===== config.mk =====
export PLATFORM = asap7
export DESIGN_NAME = data_memory_stage_skid_flat
export DESIGN_NICKNAME = d
export VERILOG_FILES = /design/src/rtl/data_memory_stage_skid_if.sv /design/src/rtl/data_memory_stage_skid.sv /design/src/flat_wrapper.sv
export SDC_FILE = /design/constraint.sdc
export NUM_CORES = 1
export LEC_CHECK = 0
export ABC_AREA = 0
export ABC_CLOCK_PERIOD_IN_PS = 1000
export BUFFER_PORTS_ARGS = -buffer_cell BUFx2_ASAP7_75t_R
export CAP_MARGIN = 5
export CORE_UTILIZATION = 45
export CORNER = TC
export CTS_BUF_LIST = BUFx16f_ASAP7_75t_R
export CTS_CLUSTER_DIAMETER = 15
export DETAILED_ROUTE_END_ITERATION = 16
export GPL_TIMING_DRIVEN = 0
export PLACE_DENSITY = 0.79
export SYNTH_ARGS = -nofsm -noshare
export SYNTH_HDL_FRONTEND = slang
export SYNTH_SLANG_ARGS = --single-unit

===== constraint.sdc =====
# times in ps, capacitances in fF
create_clock -name CLK -period 1000 [get_ports CLK]
set_input_delay 50 -clock CLK [delete_from_list [all_inputs] [get_ports CLK]]
set_output_delay 50 -clock CLK [all_outputs]
set_load 10 [all_outputs]

===== src/rtl/data_memory_stage_skid_if.sv =====
// Handshake and payload bundle between execute and the data-memory pipeline stage.
// The slave modport is the stage's view. The master modport is the view of the
// environment that feeds the stage and drains it.
interface data_memory_stage_skid_if #(
   parameter int DATA_WIDTH     = 32,
   parameter int REG_ADDR_WIDTH = 5,
   parameter int LOAD_WIDTH     = 3,
   parameter int STORE_WIDTH    = 2,
   parameter int COUNTER_WIDTH  = 16
);
   // upstream side
   logic                      FLUSH;
   logic                      VALID_IN;
   logic                      READY_OUT;
   logic [REG_ADDR_WIDTH-1:0] RD_ADDRESS_IN;
   logic [DATA_WIDTH-1:0]     ALU_OUT_IN;
   logic [LOAD_WIDTH-1:0]     DATA_CACHE_LOAD_IN;
   logic [STORE_WIDTH-1:0]    DATA_CACHE_STORE_IN;
   logic [DATA_WIDTH-1:0]     DATA_CACHE_STORE_DATA_IN;
   logic                      WRITE_BACK_MUX_SELECT_IN;
   logic                      RD_WRITE_ENABLE_IN;
   // downstream side
   logic                      VALID_OUT;
   logic                      READY_IN;
   logic [REG_ADDR_WIDTH-1:0] RD_ADDRESS_OUT;
   logic [DATA_WIDTH-1:0]     ALU_OUT_OUT;
   logic [LOAD_WIDTH-1:0]     DATA_CACHE_LOAD_OUT;
   logic [STORE_WIDTH-1:0]    DATA_CACHE_STORE_OUT;
   logic [DATA_WIDTH-1:0]     DATA_CACHE_STORE_DATA_OUT;
   logic                      WRITE_BACK_MUX_SELECT_OUT;
   logic                      RD_WRITE_ENABLE_OUT;
   // status
   logic [COUNTER_WIDTH-1:0]  STALL_CYCLES;

   modport slave (
      input  FLUSH, VALID_IN, RD_ADDRESS_IN, ALU_OUT_IN, DATA_CACHE_LOAD_IN,
             DATA_CACHE_STORE_IN, DATA_CACHE_STORE_DATA_IN, WRITE_BACK_MUX_SELECT_IN,
             RD_WRITE_ENABLE_IN, READY_IN,
      output READY_OUT, VALID_OUT, RD_ADDRESS_OUT, ALU_OUT_OUT, DATA_CACHE_LOAD_OUT,
             DATA_CACHE_STORE_OUT, DATA_CACHE_STORE_DATA_OUT, WRITE_BACK_MUX_SELECT_OUT,
             RD_WRITE_ENABLE_OUT, STALL_CYCLES
   );

   modport master (
      output FLUSH, VALID_IN, RD_ADDRESS_IN, ALU_OUT_IN, DATA_CACHE_LOAD_IN,
             DATA_CACHE_STORE_IN, DATA_CACHE_STORE_DATA_IN, WRITE_BACK_MUX_SELECT_IN,
             RD_WRITE_ENABLE_IN, READY_IN,
      input  READY_OUT, VALID_OUT, RD_ADDRESS_OUT, ALU_OUT_OUT, DATA_CACHE_LOAD_OUT,
             DATA_CACHE_STORE_OUT, DATA_CACHE_STORE_DATA_OUT, WRITE_BACK_MUX_SELECT_OUT,
             RD_WRITE_ENABLE_OUT, STALL_CYCLES
   );
endinterface


===== src/rtl/data_memory_stage_skid.sv =====
// Execute -> data-memory pipeline register with valid/ready handshake.
// It supports a synchronous flush and an optional two-entry skid buffer, which keeps
// READY_OUT off the downstream combinational path. It also keeps a saturating count
// of backpressured cycles.
// The control fields of the main register (write enable, load type, store type) are
// stored already gated. A bubble therefore drives zeros on them directly from flops.
module data_memory_stage_skid #(
   parameter int DATA_WIDTH     = 32,
   parameter int REG_ADDR_WIDTH = 5,
   parameter int LOAD_WIDTH     = 3,
   parameter int STORE_WIDTH    = 2,
   parameter int SKID_ENABLE    = 1,
   parameter int COUNTER_WIDTH  = 16
) (
   input  logic                     CLK,
   input  logic                     RST,
   data_memory_stage_skid_if.slave  stage_if
);

   typedef struct packed {
      logic [REG_ADDR_WIDTH-1:0] rd_addr;
      logic [DATA_WIDTH-1:0]     alu_out;
      logic [LOAD_WIDTH-1:0]     load_type;
      logic [STORE_WIDTH-1:0]    store_type;
      logic [DATA_WIDTH-1:0]     store_data;
      logic                      wb_sel;
      logic                      rd_we;
   } payload_t;

   localparam int                     PAYLOAD_W = $bits(payload_t);
   localparam logic [COUNTER_WIDTH-1:0] CNT_ONE = {{(COUNTER_WIDTH-1){1'b0}}, 1'b1};
   localparam logic [COUNTER_WIDTH-1:0] CNT_MAX = {COUNTER_WIDTH{1'b1}};

   payload_t                 payload_in;
   payload_t                 payload_m_q;
   payload_t                 payload_m_d;
   logic                     valid_m_q;
   logic                     valid_m_d;
   logic                     ready_out;
   logic                     accept;
   logic                     issue;
   logic [COUNTER_WIDTH-1:0] stall_cnt_q;
   logic [COUNTER_WIDTH-1:0] stall_cnt_d;

   assign payload_in.rd_addr    = stage_if.RD_ADDRESS_IN;
   assign payload_in.alu_out    = stage_if.ALU_OUT_IN;
   assign payload_in.load_type  = stage_if.DATA_CACHE_LOAD_IN;
   assign payload_in.store_type = stage_if.DATA_CACHE_STORE_IN;
   assign payload_in.store_data = stage_if.DATA_CACHE_STORE_DATA_IN;
   assign payload_in.wb_sel     = stage_if.WRITE_BACK_MUX_SELECT_IN;
   assign payload_in.rd_we      = stage_if.RD_WRITE_ENABLE_IN;

   assign accept = stage_if.VALID_IN & ready_out;
   assign issue  = valid_m_q & stage_if.READY_IN;

   if (SKID_ENABLE != 0) begin : g_skid
      payload_t payload_s_q;
      payload_t payload_s_d;
      logic     valid_s_q;
      logic     valid_s_d;
      logic     ready_out_q;
      logic     ready_out_d;

      // Next state of main and skid entries: refill M from S first, park a new entry in S when M is stuck
      always_comb begin
         payload_m_d = payload_m_q;
         valid_m_d   = valid_m_q;
         payload_s_d = payload_s_q;
         valid_s_d   = valid_s_q;
         if (stage_if.FLUSH) begin
            valid_m_d = 1'b0;
            valid_s_d = 1'b0;
         end else if (issue || !valid_m_q) begin
            if (valid_s_q) begin
               payload_m_d = payload_s_q;
               valid_m_d   = 1'b1;
            end else begin
               payload_m_d = payload_in;
               valid_m_d   = accept;
            end
            valid_s_d = 1'b0;
         end else if (accept) begin
            payload_s_d = payload_in;
            valid_s_d   = 1'b1;
         end else begin
            valid_s_d = valid_s_q;
         end
         if (!valid_m_d) begin
            payload_m_d.rd_we      = 1'b0;
            payload_m_d.load_type  = {LOAD_WIDTH{1'b0}};
            payload_m_d.store_type = {STORE_WIDTH{1'b0}};
         end else begin
            payload_m_d.rd_we = payload_m_d.rd_we;
         end
         ready_out_d = !valid_s_d;
      end

      // Skid entry and registered ready
      always_ff @(posedge CLK or posedge RST) begin
         if (RST) begin
            payload_s_q <= payload_t'({PAYLOAD_W{1'b0}});
            valid_s_q   <= 1'b0;
            ready_out_q <= 1'b1;
         end else begin
            payload_s_q <= payload_s_d;
            valid_s_q   <= valid_s_d;
            ready_out_q <= ready_out_d;
         end
      end

      assign ready_out = ready_out_q;
   end else begin : g_single
      assign ready_out = stage_if.READY_IN | ~valid_m_q;

      // Next state of the single main entry: load whenever the slot is free or draining
      always_comb begin
         payload_m_d = payload_m_q;
         valid_m_d   = valid_m_q;
         if (stage_if.FLUSH) begin
            valid_m_d = 1'b0;
         end else if (ready_out) begin
            payload_m_d = payload_in;
            valid_m_d   = accept;
         end else begin
            valid_m_d = valid_m_q;
         end
         if (!valid_m_d) begin
            payload_m_d.rd_we      = 1'b0;
            payload_m_d.load_type  = {LOAD_WIDTH{1'b0}};
            payload_m_d.store_type = {STORE_WIDTH{1'b0}};
         end else begin
            payload_m_d.rd_we = payload_m_d.rd_we;
         end
      end
   end

   // Saturating backpressure counter; a flush cycle never counts
   always_comb begin
      stall_cnt_d = stall_cnt_q;
      if (!stage_if.FLUSH && valid_m_q && !stage_if.READY_IN && (stall_cnt_q != CNT_MAX)) begin
         stall_cnt_d = stall_cnt_q + CNT_ONE;
      end else begin
         stall_cnt_d = stall_cnt_q;
      end
   end

   // Main entry and counter registers
   always_ff @(posedge CLK or posedge RST) begin
      if (RST) begin
         payload_m_q <= payload_t'({PAYLOAD_W{1'b0}});
         valid_m_q   <= 1'b0;
         stall_cnt_q <= {COUNTER_WIDTH{1'b0}};
      end else begin
         payload_m_q <= payload_m_d;
         valid_m_q   <= valid_m_d;
         stall_cnt_q <= stall_cnt_d;
      end
   end

   assign stage_if.READY_OUT                 = ready_out;
   assign stage_if.VALID_OUT                 = valid_m_q;
   assign stage_if.RD_ADDRESS_OUT            = payload_m_q.rd_addr;
   assign stage_if.ALU_OUT_OUT               = payload_m_q.alu_out;
   assign stage_if.DATA_CACHE_LOAD_OUT       = payload_m_q.load_type;
   assign stage_if.DATA_CACHE_STORE_OUT      = payload_m_q.store_type;
   assign stage_if.DATA_CACHE_STORE_DATA_OUT = payload_m_q.store_data;
   assign stage_if.WRITE_BACK_MUX_SELECT_OUT = payload_m_q.wb_sel;
   assign stage_if.RD_WRITE_ENABLE_OUT       = payload_m_q.rd_we;
   assign stage_if.STALL_CYCLES              = stall_cnt_q;

endmodule


===== src/flat_wrapper.sv =====
// flat-port wrapper written by rule: the top's interface ports become plain ports
module data_memory_stage_skid_flat 
#(
   parameter int DATA_WIDTH     = 32,
   parameter int REG_ADDR_WIDTH = 5,
   parameter int LOAD_WIDTH     = 3,
   parameter int STORE_WIDTH    = 2,
   parameter int SKID_ENABLE    = 1,
   parameter int COUNTER_WIDTH  = 16
)
  (CLK, RST, stage_if_FLUSH, stage_if_VALID_IN, stage_if_RD_ADDRESS_IN, stage_if_ALU_OUT_IN, stage_if_DATA_CACHE_LOAD_IN, stage_if_DATA_CACHE_STORE_IN, stage_if_DATA_CACHE_STORE_DATA_IN, stage_if_WRITE_BACK_MUX_SELECT_IN, stage_if_RD_WRITE_ENABLE_IN, stage_if_READY_IN, stage_if_READY_OUT, stage_if_VALID_OUT, stage_if_RD_ADDRESS_OUT, stage_if_ALU_OUT_OUT, stage_if_DATA_CACHE_LOAD_OUT, stage_if_DATA_CACHE_STORE_OUT, stage_if_DATA_CACHE_STORE_DATA_OUT, stage_if_WRITE_BACK_MUX_SELECT_OUT, stage_if_RD_WRITE_ENABLE_OUT, stage_if_STALL_CYCLES);
  data_memory_stage_skid_if #(.DATA_WIDTH(DATA_WIDTH), .REG_ADDR_WIDTH(REG_ADDR_WIDTH), .LOAD_WIDTH(LOAD_WIDTH), .STORE_WIDTH(STORE_WIDTH), .COUNTER_WIDTH(COUNTER_WIDTH)) stage_if_i ();
  input  logic CLK;
  input  logic RST;
  input wire logic [$bits(stage_if_i.FLUSH)-1:0] stage_if_FLUSH;
  input wire logic [$bits(stage_if_i.VALID_IN)-1:0] stage_if_VALID_IN;
  input wire logic [$bits(stage_if_i.RD_ADDRESS_IN)-1:0] stage_if_RD_ADDRESS_IN;
  input wire logic [$bits(stage_if_i.ALU_OUT_IN)-1:0] stage_if_ALU_OUT_IN;
  input wire logic [$bits(stage_if_i.DATA_CACHE_LOAD_IN)-1:0] stage_if_DATA_CACHE_LOAD_IN;
  input wire logic [$bits(stage_if_i.DATA_CACHE_STORE_IN)-1:0] stage_if_DATA_CACHE_STORE_IN;
  input wire logic [$bits(stage_if_i.DATA_CACHE_STORE_DATA_IN)-1:0] stage_if_DATA_CACHE_STORE_DATA_IN;
  input wire logic [$bits(stage_if_i.WRITE_BACK_MUX_SELECT_IN)-1:0] stage_if_WRITE_BACK_MUX_SELECT_IN;
  input wire logic [$bits(stage_if_i.RD_WRITE_ENABLE_IN)-1:0] stage_if_RD_WRITE_ENABLE_IN;
  input wire logic [$bits(stage_if_i.READY_IN)-1:0] stage_if_READY_IN;
  output wire logic [$bits(stage_if_i.READY_OUT)-1:0] stage_if_READY_OUT;
  output wire logic [$bits(stage_if_i.VALID_OUT)-1:0] stage_if_VALID_OUT;
  output wire logic [$bits(stage_if_i.RD_ADDRESS_OUT)-1:0] stage_if_RD_ADDRESS_OUT;
  output wire logic [$bits(stage_if_i.ALU_OUT_OUT)-1:0] stage_if_ALU_OUT_OUT;
  output wire logic [$bits(stage_if_i.DATA_CACHE_LOAD_OUT)-1:0] stage_if_DATA_CACHE_LOAD_OUT;
  output wire logic [$bits(stage_if_i.DATA_CACHE_STORE_OUT)-1:0] stage_if_DATA_CACHE_STORE_OUT;
  output wire logic [$bits(stage_if_i.DATA_CACHE_STORE_DATA_OUT)-1:0] stage_if_DATA_CACHE_STORE_DATA_OUT;
  output wire logic [$bits(stage_if_i.WRITE_BACK_MUX_SELECT_OUT)-1:0] stage_if_WRITE_BACK_MUX_SELECT_OUT;
  output wire logic [$bits(stage_if_i.RD_WRITE_ENABLE_OUT)-1:0] stage_if_RD_WRITE_ENABLE_OUT;
  output wire logic [$bits(stage_if_i.STALL_CYCLES)-1:0] stage_if_STALL_CYCLES;
  assign stage_if_i.FLUSH = stage_if_FLUSH;
  assign stage_if_i.VALID_IN = stage_if_VALID_IN;
  assign stage_if_i.RD_ADDRESS_IN = stage_if_RD_ADDRESS_IN;
  assign stage_if_i.ALU_OUT_IN = stage_if_ALU_OUT_IN;
  assign stage_if_i.DATA_CACHE_LOAD_IN = stage_if_DATA_CACHE_LOAD_IN;
  assign stage_if_i.DATA_CACHE_STORE_IN = stage_if_DATA_CACHE_STORE_IN;
  assign stage_if_i.DATA_CACHE_STORE_DATA_IN = stage_if_DATA_CACHE_STORE_DATA_IN;
  assign stage_if_i.WRITE_BACK_MUX_SELECT_IN = stage_if_WRITE_BACK_MUX_SELECT_IN;
  assign stage_if_i.RD_WRITE_ENABLE_IN = stage_if_RD_WRITE_ENABLE_IN;
  assign stage_if_i.READY_IN = stage_if_READY_IN;
  assign stage_if_READY_OUT = stage_if_i.READY_OUT;
  assign stage_if_VALID_OUT = stage_if_i.VALID_OUT;
  assign stage_if_RD_ADDRESS_OUT = stage_if_i.RD_ADDRESS_OUT;
  assign stage_if_ALU_OUT_OUT = stage_if_i.ALU_OUT_OUT;
  assign stage_if_DATA_CACHE_LOAD_OUT = stage_if_i.DATA_CACHE_LOAD_OUT;
  assign stage_if_DATA_CACHE_STORE_OUT = stage_if_i.DATA_CACHE_STORE_OUT;
  assign stage_if_DATA_CACHE_STORE_DATA_OUT = stage_if_i.DATA_CACHE_STORE_DATA_OUT;
  assign stage_if_WRITE_BACK_MUX_SELECT_OUT = stage_if_i.WRITE_BACK_MUX_SELECT_OUT;
  assign stage_if_RD_WRITE_ENABLE_OUT = stage_if_i.RD_WRITE_ENABLE_OUT;
  assign stage_if_STALL_CYCLES = stage_if_i.STALL_CYCLES;
  data_memory_stage_skid #(.DATA_WIDTH(DATA_WIDTH), .REG_ADDR_WIDTH(REG_ADDR_WIDTH), .LOAD_WIDTH(LOAD_WIDTH), .STORE_WIDTH(STORE_WIDTH), .SKID_ENABLE(SKID_ENABLE), .COUNTER_WIDTH(COUNTER_WIDTH)) u_core (.CLK(CLK), .RST(RST), .stage_if(stage_if_i));
endmodule

Yosys cells after proc, flatten, opt, wreduce, memory -nomap -nowiden. Cells that the tools add are included.

Add/subtract/negate cells: 1. Multipliers: 0. Div/mod/pow operators: 0. Order comparisons: 0. Eq/ne operators: 3. Shift-type cells: 0. Multiplexer cells: 11. Bitwise logic cells: 4. Reduce and logical (&&, ||, !) cells: 11.

Operators with widths (number): 39-bit two-way mux (2); 76-bit two-way mux (1); 16-bit by 1-bit adder with 16-bit output, second input constant (1); 16-bit != test, second input constant (1); 1-bit two-way mux (7); 5-bit two-way mux (1); 1-bit zero test (4); 2-bit != test, second input constant (2); 2-bit AND reduction (2); 1-bit logical AND (3); 3-bit AND reduction (1); 1-bit AND (2); 1-bit NOT (2); 1-bit logical OR (1).

Register bits: 171. Bits in latches: 0. RAM bits: 0. ROM bits: 0. Output and inout port bits: 94. Memories: 0.

Logic depth before layout (Yosys ltp). Gate-level depths: netlist of run 1.

Depth after elaboration: 6. Mapped depth: 8.

Worst setup path after synthesis of run 1. OpenSTA, ideal clock, no wires.

Path kind: reg-to-reg. Start: register u_core.stall_cnt_q[10], in the netlist u_core.stage_if.STALL_CYCLES[10]. End: register u_core.stall_cnt_q[7], in the netlist u_core.stage_if.STALL_CYCLES[7]. Setup time: 19.0 ps. Arrival: 248.8 ps. Path slack: 732.3 ps. Stages on the path, launching flop included: 6. Buffers on the path: 1. Clock period less this slack: 267.7 ps. Path through: DFFASRHQNx1 > OR4x1 > OR4x1 > BUFx2 > OA211x2 > XNOR2x2.

Cells in the longest elaborated chain, start to end: 2.

Ends and longest elaborated chain: start, declared (line data_memory_stage_skid.sv:42) `logic [COUNTER_WIDTH-1:0] stall_cnt_q;`; start signal, assigned (line data_memory_stage_skid.sv:152) `stall_cnt_q <= {COUNTER_WIDTH{1'b0}};`; start signal, assigned (line data_memory_stage_skid.sv:156) `stall_cnt_q <= stall_cnt_d;`; 16-bit != test (line data_memory_stage_skid.sv:140) `if (!stage_if.FLUSH && valid_m_q && !stage_if.READY_IN && (stall_cnt_q != CNT_MAX)) begin`; 1-bit logical AND (line data_memory_stage_skid.sv:140).

Every way passes these cells. A chain may end at the register's enable or synchronous reset.

Worst setup path after layout of run 1.
Start: register u_core.valid_m_q, in the netlist u_core.stage_if.VALID_OUT. End: register u_core.g_skid.payload_s_q[74] in the netlist's numbering.

Cells in the longest elaborated chain, start to end: 4. Elaborated cells on any way between the ends: 5. Classes of those cells: bitwise (2); reduce/logical (3).

Ends and longest elaborated chain: start, declared (line data_memory_stage_skid.sv:37) `logic valid_m_q;`; start signal, assigned (line data_memory_stage_skid.sv:155) `valid_m_q <= valid_m_d;`; 1-bit AND / 1-bit zero test (equally long branches) (line data_memory_stage_skid.sv:54, data_memory_stage_skid.sv:73); 1-bit logical OR * (line data_memory_stage_skid.sv:73) `end else if (issue || !valid_m_q) begin`; 1-bit NOT (no line) *; 3-bit AND reduction (no line) *; end signal, assigned (line data_memory_stage_skid.sv:101) `payload_s_q <= payload_t'({PAYLOAD_W{1'b0}});`; end signal, assigned (line data_memory_stage_skid.sv:105) `payload_s_q <= payload_s_d;`; end, declared (line data_memory_stage_skid.sv:57) `payload_t payload_s_q;`.

Every way passes the cells marked *; elsewhere a longest branch is shown, timed or not.

==> impl_metrics.csv, run 1 <==
group,metric,value,unit
route,antenna_left,0,
worst_setup_path,arrival,336,ps
timing,period_needed,297.4,ps
worst_setup_path,crit_type,"flop to flop",
layout,nFillCells,1355,
worst_setup_path,slowest_delay,69,ps
worst_setup_path,cp_num_buf_inv,4,
timing,slew_headroom,66.23,%
clock_tree,postCtsSetupBuffers,0,
timing,drv_slew,0,
yosys,ys_seq_elements,171,
power,max-vdd-ir-drop,0.002014,V
clock_tree,cts_max_path_buffers,2,
placed_design,globalplace.congestion,0.5499,
layout,regArea,64.82,um2
clock_tree,cts_tree,"done",
die,die_w,18.16,um
layout,multi_input_area,43.62,um2
clock_tree,clkLatencyLatePin,61,ps
timing,final.setup.tns,0,ps
placed_design,portBuffers,174,
die,start_util,45.82,%
worst_setup_path,required,1038,ps
die,ios,175,
grt,grt_max_degree,49,
route,routed_via_density,6.663,
layout,drive_gt1_share,37.93,%
route,wl_m4,225,um
timing,worst-slew-pin-transition,108.1,ps
yosys,yosysWarnings,1,
die,dieArea,329.6,um2
worst_setup_path,slowest_stage,"DFFASRHQNx1",
clock_tree,hold_buffers,0,
placed_design,dp_hpwl,1.829,mm
route,num_vias,8429,
clock_tree,cts-root-buf,"BUFx16f",
hold_path,hold_class,"primary input to asynchronous set/reset pin",
grt,gr-total-overflow,0,
clock_tree,post_cts_resized,0,
route,drt_iter0_markers,173,
clock_tree,ctsHtreeMaxLevel,4,
grt,grt_usage,9.421,%
run,drv_cap,0,
route,drc_errors,0,
status,status,"finished clean",
power,leakagePower,105.0,nW
route,wl_m2,954,um
clock_tree,clock-sinks,171,
die,rows,59,
power,powerDensity,4763,mW/mm2
grt,grt_pass1_vias,7929,
timing,period_share,29.74,%
clock_tree,cts.reportedPaths.clkPinSlew,14,ps
worst_setup_path,cp-end-kind,"flop",
timing,fmax,3.363,GHz
yosys,yosysUniqueCellTypes,25,
clock_tree,numCtsBuffers,17,
route,route.m3.wl,1.200,mm
timing,hold_viol,0,
route,wl,2.517,mm
layout,final_area,149.7,um2
placed_design,place_area,142.3,um2
yosys,synth_cells,769,
yosys,syn_area_per_cell,0.1527,um2
die,core-area,256.3,um2
yosys,syn_area,117.5,um2
timing,finalSetupViolations,0,
grt,grt_pass1_wl,4.004,mm
timing,rsz0062_at_grt,"false",
timing,hold_ws,4.552,ps
route,wl_per_cell,1.990,um
layout,n_antenna_cell,0,
worst_setup_path,path_delay_family,"buffers and inverters",
route,firstDrtPassIters,4,
layout,syn_to_final_growth,27.47,%
worst_setup_path,cp_max_fo,10,
die,fp.dieH,18.16,um
timing,fin_worst_skew,6.058,ps
worst_setup_path,start_kind,"flop",
worst_setup_path,crit_chain,"OR3x1 -> BUFx3 -> OR3x1 -> BUFx6f -> BUFx12f -> BUFx12f -> NAND2x1 -> OA21x2",
layout,nets,1216,
yosys,ys_seq_area_share,55.19,%
## metrics by stage
step | util, % | power [mW] | setup WS, ps | std cells
after floorplan | - | 0.4549 | 300.1 | 939
after global placement | 55.01 | 0.4963 | 106.4 | 1231
after detailed placement | 55.49 | 0.4983 | 704.8 | 1234
after CTS | 58.41 | 0.7155 | 703.1 | 1265
after global routing | 58.41 | 0.7328 | 693.9 | 1265
final | 58.41 | 0.7131 | 702.6 | 1265
## report_power, final
group          switching [mW]  leakage [nW]  total (mW)  internal (mW)
clock network          0.0939          10.4       0.218          0.124
logic                   0.137          63.4       0.225         0.0872
registers              0.0343          31.2       0.270          0.236
total                   0.266           105       0.713          0.447
## cells by family (layout without fill, tap and decap cells)
logic type             Yosys count  in the layout  share of synthesized area, %
other                            1            171                       0.03724
flip-flops                     171            171                         55.19
XOR/XNOR                        11             11                         1.502
AND/OR/NAND/NOR                193            193                         14.67
buffers and inverters          155            363                         7.634
AO/OA/AOI/OAI                  238            238                         20.97
## synth_stat cells
| cell | number | share of area [%] |
|---|---|---|
| XNOR2x2 | 11 | 1.5 |
| INVx1 | 103 | 3.8 |
| BUFx3 | 15 | 1.1 |
| OR3x1 | 9 | 0.67 |
| OR5x1 | 1 | 0.099 |
| AOI22x1 | 1 | 0.12 |
| NOR3x1 | 2 | 0.27 |
| AOI21x1 | 2 | 0.20 |
| TIEHIx1 | 1 | 0.037 |
| AO21x1 | 72 | 5.4 |
| AND2x2 | 2 | 0.15 |
| OR4x1 | 4 | 0.35 |
| BUFx12f | 2 | 0.45 |
| OA21x2 | 85 | 7.4 |
| BUFx2 | 34 | 2.1 |
| NAND2x1 | 153 | 11 |
| BUFx6f | 1 | 0.12 |
| OA211x2 | 72 | 7.1 |
| NOR2x1 | 10 | 0.74 |
| OR2x2 | 5 | 0.37 |
| DFFASRHQNx1 | 171 | 55 |
| AND3x1 | 2 | 0.15 |
| AND5x1 | 3 | 0.30 |
| AND4x1 | 2 | 0.17 |
| OAI22x1 | 6 | 0.74 |
## layout by cell type (no fill, tap or decap), drive strengths merged, types with 6 or more instances in the layout
cell       instances
XNOR2             11
INV              114
NOR2              10
OAI22              6
OR3                9
BUF              246
TIEHI            171
OA211             72
AO21              72
DFFASRHQN        171
NAND2            153
OA21              85
## routing by layer
metal | share of wire (%) | GRT usage, %
M7 | 0 | 0
M6 | 0 | 0
M5 | 5.4 | 3.511
M4 | 8.9 | 2.376
M3 | 48 | 18.26
M2 | 38 | 22.48
## final cells by class
cell class              instances  share of cell area (%)
well taps                     118                   2.298
clock inverters                14                   1.344
inverters                     103                   3.038
plain buffers                  52                   2.980
clock buffers                  17                   3.642
flip-flops and latches        171                   43.30
tie cells                     171                   4.996
multi-input cells             442                   29.14
repair buffers                177                   9.271
## sequential cells by signal (all words and copies together), names as in the netlist
register,flops
u_core.stage_if.VALID_OUT,1
u_core.stage_if.STALL_CYCLES,16
u_core.stage_if.WRITE_BACK_MUX_SELECT_OUT,1
u_core.stage_if.DATA_CACHE_STORE_OUT,2
u_core.g_skid.payload_s_q,76
u_core.stage_if.RD_WRITE_ENABLE_OUT,1
u_core.stage_if.DATA_CACHE_LOAD_OUT,3
u_core.g_skid.valid_s_q,1
u_core.stage_if.DATA_CACHE_STORE_DATA_OUT,32
u_core.stage_if.RD_ADDRESS_OUT,5
u_core.stage_if.ALU_OUT_OUT,32
u_core.stage_if.READY_OUT,1
## path summary, 6_finish.rpt
check | from | cells past startpoint | slack (ps) | to
min in group CLK | stage_if_ALU_OUT_IN[11] | 2 | 13 | u_core.g_skid.payload_s_q[50]
max in group asynchronous | RST | 4 | 837 | u_core.stage_if.READY_OUT
max reg2reg | u_core.stage_if.VALID_OUT | 8 | 703 | u_core.g_skid.payload_s_q[74]
max | u_core.stage_if.VALID_OUT | 8 | 703 | u_core.g_skid.payload_s_q[74]
min | RST | 2 | 5 | u_core.stage_if.DATA_CACHE_STORE_DATA_OUT[27]
min reg2reg | u_core.stage_if.DATA_CACHE_LOAD_OUT[1] | 1 | 57 | u_core.stage_if.DATA_CACHE_LOAD_OUT[1]
Power figures use the tool's default switching activity.
==> run 2: changes to the inputs <==
--- a/config.mk
+++ b/config.mk
@@ -6,7 +6,7 @@
 export NUM_CORES = 1
 export LEC_CHECK = 0
 export ABC_AREA = 0
-export ABC_CLOCK_PERIOD_IN_PS = 1000
+export ABC_CLOCK_PERIOD_IN_PS = 270
 export BUFFER_PORTS_ARGS = -buffer_cell BUFx2_ASAP7_75t_R
 export CAP_MARGIN = 5
 export CORE_UTILIZATION = 45
@@ -15,7 +15,7 @@
 export CTS_CLUSTER_DIAMETER = 15
 export DETAILED_ROUTE_END_ITERATION = 16
 export GPL_TIMING_DRIVEN = 0
-export PLACE_DENSITY = 0.79
+export PLACE_DENSITY = 0.82
 export SYNTH_ARGS = -nofsm -noshare
 export SYNTH_HDL_FRONTEND = slang
 export SYNTH_SLANG_ARGS = --single-unit
==> constraint.sdc (replaced) <==
# times in ps, capacitances in fF
create_clock -name CLK -period 270 [get_ports CLK]
set_input_delay 13.5 -clock CLK [delete_from_list [all_inputs] [get_ports CLK]]
set_output_delay 13.5 -clock CLK [all_outputs]
set_load 10 [all_outputs]
==> run 2 against run 1 <==
Against the previous run: hold slack got worse by 1.3 ps; die area unchanged; design area increased by 9.6%; combinational power increased to 4.1 times the previous value; maximum frequency increased by 10%; power increased to 3.8 times the previous value; first-iteration DRC count increased by 22%; via count increased by 11%; register-to-register slack got worse by 700 ps; global-route usage increased by 0.73 points; wire length increased by 9.5%; critical path depth decreased by 1.
==> impl_metrics.csv, run 2 (synthesis results as in run 1) <==
group,metric,value,unit
layout,nets,1388,
worst_setup_path,regToRegSetupSlack,0.8,ps
placed_design,portBuffers,174,
layout,utilization,64.03,%
worst_setup_path,cp_max_fo,10,
clock_tree,cts_max_path_buffers,2,
timing,fin_worst_skew,7.821,ps
route,wl,2.757,mm
status,status,"finished clean",
worst_setup_path,arrival,308,ps
route,drc_errors,0,
clock_tree,numCtsBuffers,17,
route,firstDrtPassIters,4,
worst_setup_path,start_kind,"flop",
route,routed_via_density,6.512,
grt,m4_usage,2.880,%
grt,grt_pass1_vias,8781,
route,wl_per_cell,1.919,um
layout,drive_gt1_share,46.93,%
clock_tree,ctsHtreeMaxLevel,4,
power,power.total,2.711,mW
layout,final_area,164.1,um2
layout,layout_common_cells,"355 x BUFx2, 171 x DFFASRHQNx1, 171 x TIEHIx1, 145 x NAND2x1, 102 x INVx1",
route,route.m3.wl,1.364,mm
run,drv_cap,0,
die,dieArea,329.6,um2
layout,largest_register_ffs,76,
route,drt_iter0_markers,211,
timing,period_needed,269.2,ps
placed_design,dp_hpwl,1.828,mm
grt,grt_usage,10.15,%
grt,m2_usage,23.51,%
timing,hold_viol,0,
grt,gr-total-overflow,0,
timing,period_share,99.69,%
timing,worst-slew-pin-transition,146.3,ps
layout,syn_to_final_growth,39.73,%
clock_tree,cts_tree,"done",
grt,grt_pass1_wl,4.330,mm
worst_setup_path,cp-end-kind,"flop",
power,powerDensity,16520,mW/mm2
clock_tree,clkLatencyLatePin,62,ps
power,leakagePower,124.0,nW
layout,n_antenna_cell,0,
die,start_util,45.82,%
hold_path,hold_class,"primary input to flop",
grt,top_usage_layer,"M2",
worst_setup_path,required,309,ps
placed_design,globalplace.congestion,0.5466,
timing,drv_slew,0,
die,ios,175,
route,wl_m4,295,um
die,fp.dieH,18.16,um
layout,layout_commonest_cell,"BUFx2",
timing,slew_headroom,54.27,%
die,rows,59,
power,max-vdd-ir-drop,0.007093,V
route,wl_m2,974,um
route,num_vias,9358,
timing,rsz0062_at_grt,"true",
grt,grt_max_degree,71,
timing,finalSetupViolations,0,
placed_design,pre_cts_ws,-20.89,ps
timing,setup_slack,0.8376,ps
layout,nFillCells,1216,
clock_tree,cts.reportedPaths.clkPinSlew,13,ps
placed_design,dp_cells,1233,
clock_tree,cts-root-buf,"BUFx16f",
die,core-area,256.3,um2
placed_design,place_area,142.0,um2
layout,final_cell_count_no_fill,1437,
worst_setup_path,crit_type,"flop to flop",
timing,fmax,3.715,GHz
layout,top_register,"u_core.g_skid.payload_s_q",
clock_tree,clock-sinks,171,
route,antenna_left,0,
grt,grtUsagem3,20.41,%
die,die_w,18.16,um
-- run 2: cell types whose count changed in the layout (fill, tap and decap cells not counted), moves of 2 or more --
cell | before | now
BUFx12f | 2 | 9
BUFx2 | 208 | 355
NAND2x2 | 0 | 8
INVx2 | 1 | 3
BUFx3 | 15 | 26
CKINVDCx5p33 | 3 | 1
NAND2x1 | 153 | 145
INVx3 | 0 | 2
BUFx6f | 1 | 7
-- run 2: cell type report --
cell class | count | area, um2 | area share [%]
Sequential cell | 171 | 64.82 | 39.50
Multi-Input combinational cell | 442 | 44.29 | 26.99
Timing Repair Buffer | 350 | 27.12 | 16.52
Tie cell | 171 | 7.480 | 4.557
Buffer | 51 | 5.511 | 3.358
Clock buffer | 17 | 5.453 | 3.322
Inverter | 103 | 4.578 | 2.789
Tap cell | 118 | 3.441 | 2.096
Clock inverter | 14 | 1.429 | 0.8706
-- run 2: routing by layer --
| metal | vias to the layer above | part of all wire [%] |
|---|---|---|
| M7 | - | 0 |
| M6 | 0 | 0 |
| M3 | 706 | 49 |
| M2 | 5096 | 35 |
| M5 | 0 | 4.4 |
| M4 | 137 | 11 |
| M1 | 3419 | - |
-- run 2: metrics by stage --
step | setup TNS [ps] | hold slack [ps]
3_5_place_dp | -1287 | 37.79
3_3_place_gp | -1085 | 41.78
5_1_grt | -85.55 | 4.498
6_report | 0 | 3.224
2_1_floorplan | 0 | 23.88
4_1_cts | -438.7 | 0.9357
-- run 2: repair_timing --
| action | 4_1_cts | 5_1_grt |
|---|---|---|
| hold endpoints to repair | 123 | 0 |
| gates resized for setup | 26 | 26 |
| endpoints found under the setup margin | 113 | 152 |
| cloned | 3 | 1 |
| setup buffers | 13 | 2 |
| pin swaps | 2 | 3 |
| hold buffers | 155 | 0 |
-- run 2: path summary, 6_finish.rpt --
kind,from,to,cells after the start
worst max-delay path,u_core.stage_if.VALID_OUT,u_core.g_skid.payload_s_q[20],7
worst min-delay path,stage_if_FLUSH,u_core.g_skid.valid_s_q,4
max in group asynchronous,RST,u_core.stage_if.READY_OUT,5
worst max register to register,u_core.stage_if.VALID_OUT,u_core.g_skid.payload_s_q[20],7
min in group asynchronous,RST,u_core.stage_if.DATA_CACHE_STORE_DATA_OUT[28],4
worst min register to register,u_core.stage_if.DATA_CACHE_LOAD_OUT[0],u_core.stage_if.DATA_CACHE_LOAD_OUT[0],1
-- run 2: critical path, cell delays in order, from the launching register on --
cell and delay (ps):
DFFASRHQNx1 62, OR3x1 37, OR3x1 39, BUFx6f 23
BUFx12f 20, BUFx12f 22, NAND2x1 13, OA21x2 25
-- run 2: power breakdown --
part / internal [mW] / total, mW / switching [mW]
Combinational: 0.380 / 0.930 / 0.550
Sequential: 0.874 / 0.988 / 0.114
Clock: 0.455 / 0.793 / 0.338
==> run 3: changes to the inputs <==
--- a/config.mk
+++ b/config.mk
@@ -11,11 +11,11 @@
 export CAP_MARGIN = 5
 export CORE_UTILIZATION = 45
 export CORNER = TC
-export CTS_BUF_LIST = BUFx16f_ASAP7_75t_R
+export CTS_BUF_LIST = BUFx4_ASAP7_75t_R BUFx8_ASAP7_75t_R
 export CTS_CLUSTER_DIAMETER = 15
 export DETAILED_ROUTE_END_ITERATION = 16
 export GPL_TIMING_DRIVEN = 0
-export PLACE_DENSITY = 0.82
+export PLACE_DENSITY = 0.71
 export SYNTH_ARGS = -nofsm -noshare
 export SYNTH_HDL_FRONTEND = slang
 export SYNTH_SLANG_ARGS = --single-unit
==> run 3 against run 2 <==
Against the previous run: critical path type unchanged; largest cell class unchanged; count of clock-buffer cells in the layout increased by 2; sequential cell count unchanged; sequential power hardly changed; design area grew 2.3%; clock power is 27% lower; clock skew decreased by 1.1 ps; global-route usage rose by 0.24 points.
==> impl_metrics.csv, run 3 (synthesis results as in run 1) <==
group,metric,value,unit
clock_tree,cts_tree,"done",
die,die_w,18.16,um
route,highest_layer,"M5",
die,rows,59,
clock_tree,ctsHtreeMaxLevel,4,
layout,n_antenna_cell,0,
placed_design,pre_cts_ws,-22.56,ps
route,num_vias,9482,
route,routed_via_density,6.230,
die,ios,175,
worst_setup_path,cp-end-kind,"flop",
layout,syn_to_final_growth,43.01,%
power,max-vdd-ir-drop,0.005794,V
worst_setup_path,start_kind,"flop",
timing,rsz0062_at_grt,"true",
timing,period_share,99.97,%
timing,fin_worst_skew,6.750,ps
timing,period_needed,269.9,ps
worst_setup_path,cp_max_fo,6,
die,start_util,45.82,%
worst_setup_path,r2r-end,"u_core.g_skid.payload_s_q[39]",
hold_path,hold_class,"primary input to flop",
grt,grt_max_degree,53,
clock_tree,cts_max_path_buffers,2,
route,drt_iter0_markers,247,
grt,gr-total-overflow,0,
timing,drv_slew,0,
worst_setup_path,required,330,ps
layout,layout_commonest_cell,"BUFx2",
timing,slew_headroom,57.39,%
power,leakagePower,122.9,nW
layout,largest_register_ffs,76,
placed_design,portBuffers,174,
clock_tree,clkLatencyLatePin,81,ps
grt,grt_usage,10.39,%
route,wl_per_cell,1.816,um
layout,layout_common_cells,"441 x BUFx2, 171 x DFFASRHQNx1, 171 x TIEHIx1, 144 x NAND2x1, 101 x INVx1",
worst_setup_path,worstReg2RegStart,"u_core.stage_if.VALID_OUT",
route,drc_errors,0,
hold_path,holdPathEnd,"u_core.stage_if.DATA_CACHE_STORE_OUT[0]",
worst_setup_path,regToRegSetupSlack,0.08,ps
layout,top_register,"u_core.g_skid.payload_s_q",
timing,hold_viol,0,
route,wl_m4,224,um
timing,setup_slack,0.08446,ps
route,wl,2.764,mm
grt,grt_pass1_wl,4.447,mm
hold_path,whs_path_depth,4,
timing,worst-slew-pin-transition,136.3,ps
timing,final.setup.tns,0,ps
layout,nets,1472,
hold_path,hold_start,"stage_if_FLUSH",
layout,drive_gt1_share,50.28,%
placed_design,dp_hpwl,1.823,mm
clock_tree,cts.reportedPaths.clkPinSlew,23,ps
die,core-area,256.3,um2
placed_design,globalplace.congestion,0.5471,
status,status,"finished clean",
die,dieArea,329.6,um2
run,drv_cap,0,
worst_setup_path,crit_type,"flop to flop",
route,firstDrtPassIters,3,
die,fp.dieH,18.16,um
power,powerDensity,14960,mW/mm2
worst_setup_path,arrival,330,ps
worst_setup_path,r2r_cells,7,
clock_tree,numCtsBuffers,17,
route,route.m3.wl,1.414,mm
route,wl_m2,1.028,mm
grt,grt_pass1_vias,9242,
clock_tree,clock-sinks,171,
clock_tree,cts-root-buf,"BUFx4",
timing,finalSetupViolations,0,
route,antenna_left,0,
timing,fmax,3.705,GHz
==> run 3: worst max path at each step <==
stage                                startpoint                         endpoint  slack [ps]  cells past startpoint
3_5_place_dp          u_core.stage_if.VALID_OUT    u_core.g_skid.payload_s_q[40]         -23                      8
6_report              u_core.stage_if.VALID_OUT    u_core.g_skid.payload_s_q[39]        0.08                      7
5_1_grt               u_core.stage_if.VALID_OUT    u_core.g_skid.payload_s_q[39]          -7                      7
2_1_floorplan  u_core.stage_if.STALL_CYCLES[10]  u_core.stage_if.STALL_CYCLES[7]           2                      5
4_1_cts               u_core.stage_if.VALID_OUT    u_core.g_skid.payload_s_q[39]          -9                      8
3_3_place_gp                                RST        u_core.stage_if.READY_OUT         -60                      2
==> run 3: repair_timing <==
item | CTS | global route
hold buffers | 238 | 0
gates resized for setup | 30 | 5
setup buffers | 9 | 7
pin swaps | 2 | 4
endpoints found under the hold margin | 229 | 0
endpoints found under the setup margin | 113 | 143
cloned | 3 | 0
==> run 3: per-stage QoR <==
stage / instance area, um2 / power [mW] / hold slack [ps] / cells / utilization, %
final: 168.0 / 2.512 / 5.592 / 1522 / 65.53
after global placement: 141.0 / 1.833 / 41.84 / 1231 / 55.02
after CTS: 167.3 / 2.502 / 0.6597 / 1516 / 65.25
after detailed placement: 142.4 / 1.845 / 30.14 / 1234 / 55.55
after global routing: 168.0 / 2.586 / 0.5524 / 1522 / 65.53
after floorplan: 124.9 / 1.680 / 23.88 / 939 / -
==> run 3: area by class of cell <==
type | count | area (um2)
multi-input cells | 442 | 44.35
flip-flops and latches | 171 | 64.82
inverters | 103 | 4.578
clock inverters | 13 | 2.129
repair buffers | 434 | 33.20
fillers | 1323 | 88.37
plain buffers | 51 | 4.797
clock buffers | 19 | 3.178
well taps | 118 | 3.441
tie cells | 171 | 7.480
==> run 3: critical path, cell delays in order, from the launching register on <==
cell and delay, ps:
DFFASRHQNx1 64, OR3x1 36, OR3x1 40, BUFx6f 25
BUFx12f 21, BUFx12f 20, NAND2x2 13, OA21x2 23
==> run 3: report_power, final <==
group,switching [mW],total (mW),internal (mW)
clock,0.317,0.577,0.260
combinational,0.550,0.949,0.399
sequential,0.118,0.986,0.868
total,0.985,2.51,1.53
==> run 3: metal layers <==
layer	up-vias	GRT usage [%]
M1	3588	-
M2	5242	24.01
M5	0	2.531
M3	534	21.96
M4	118	2.388
M6	0	0
M7	-	0
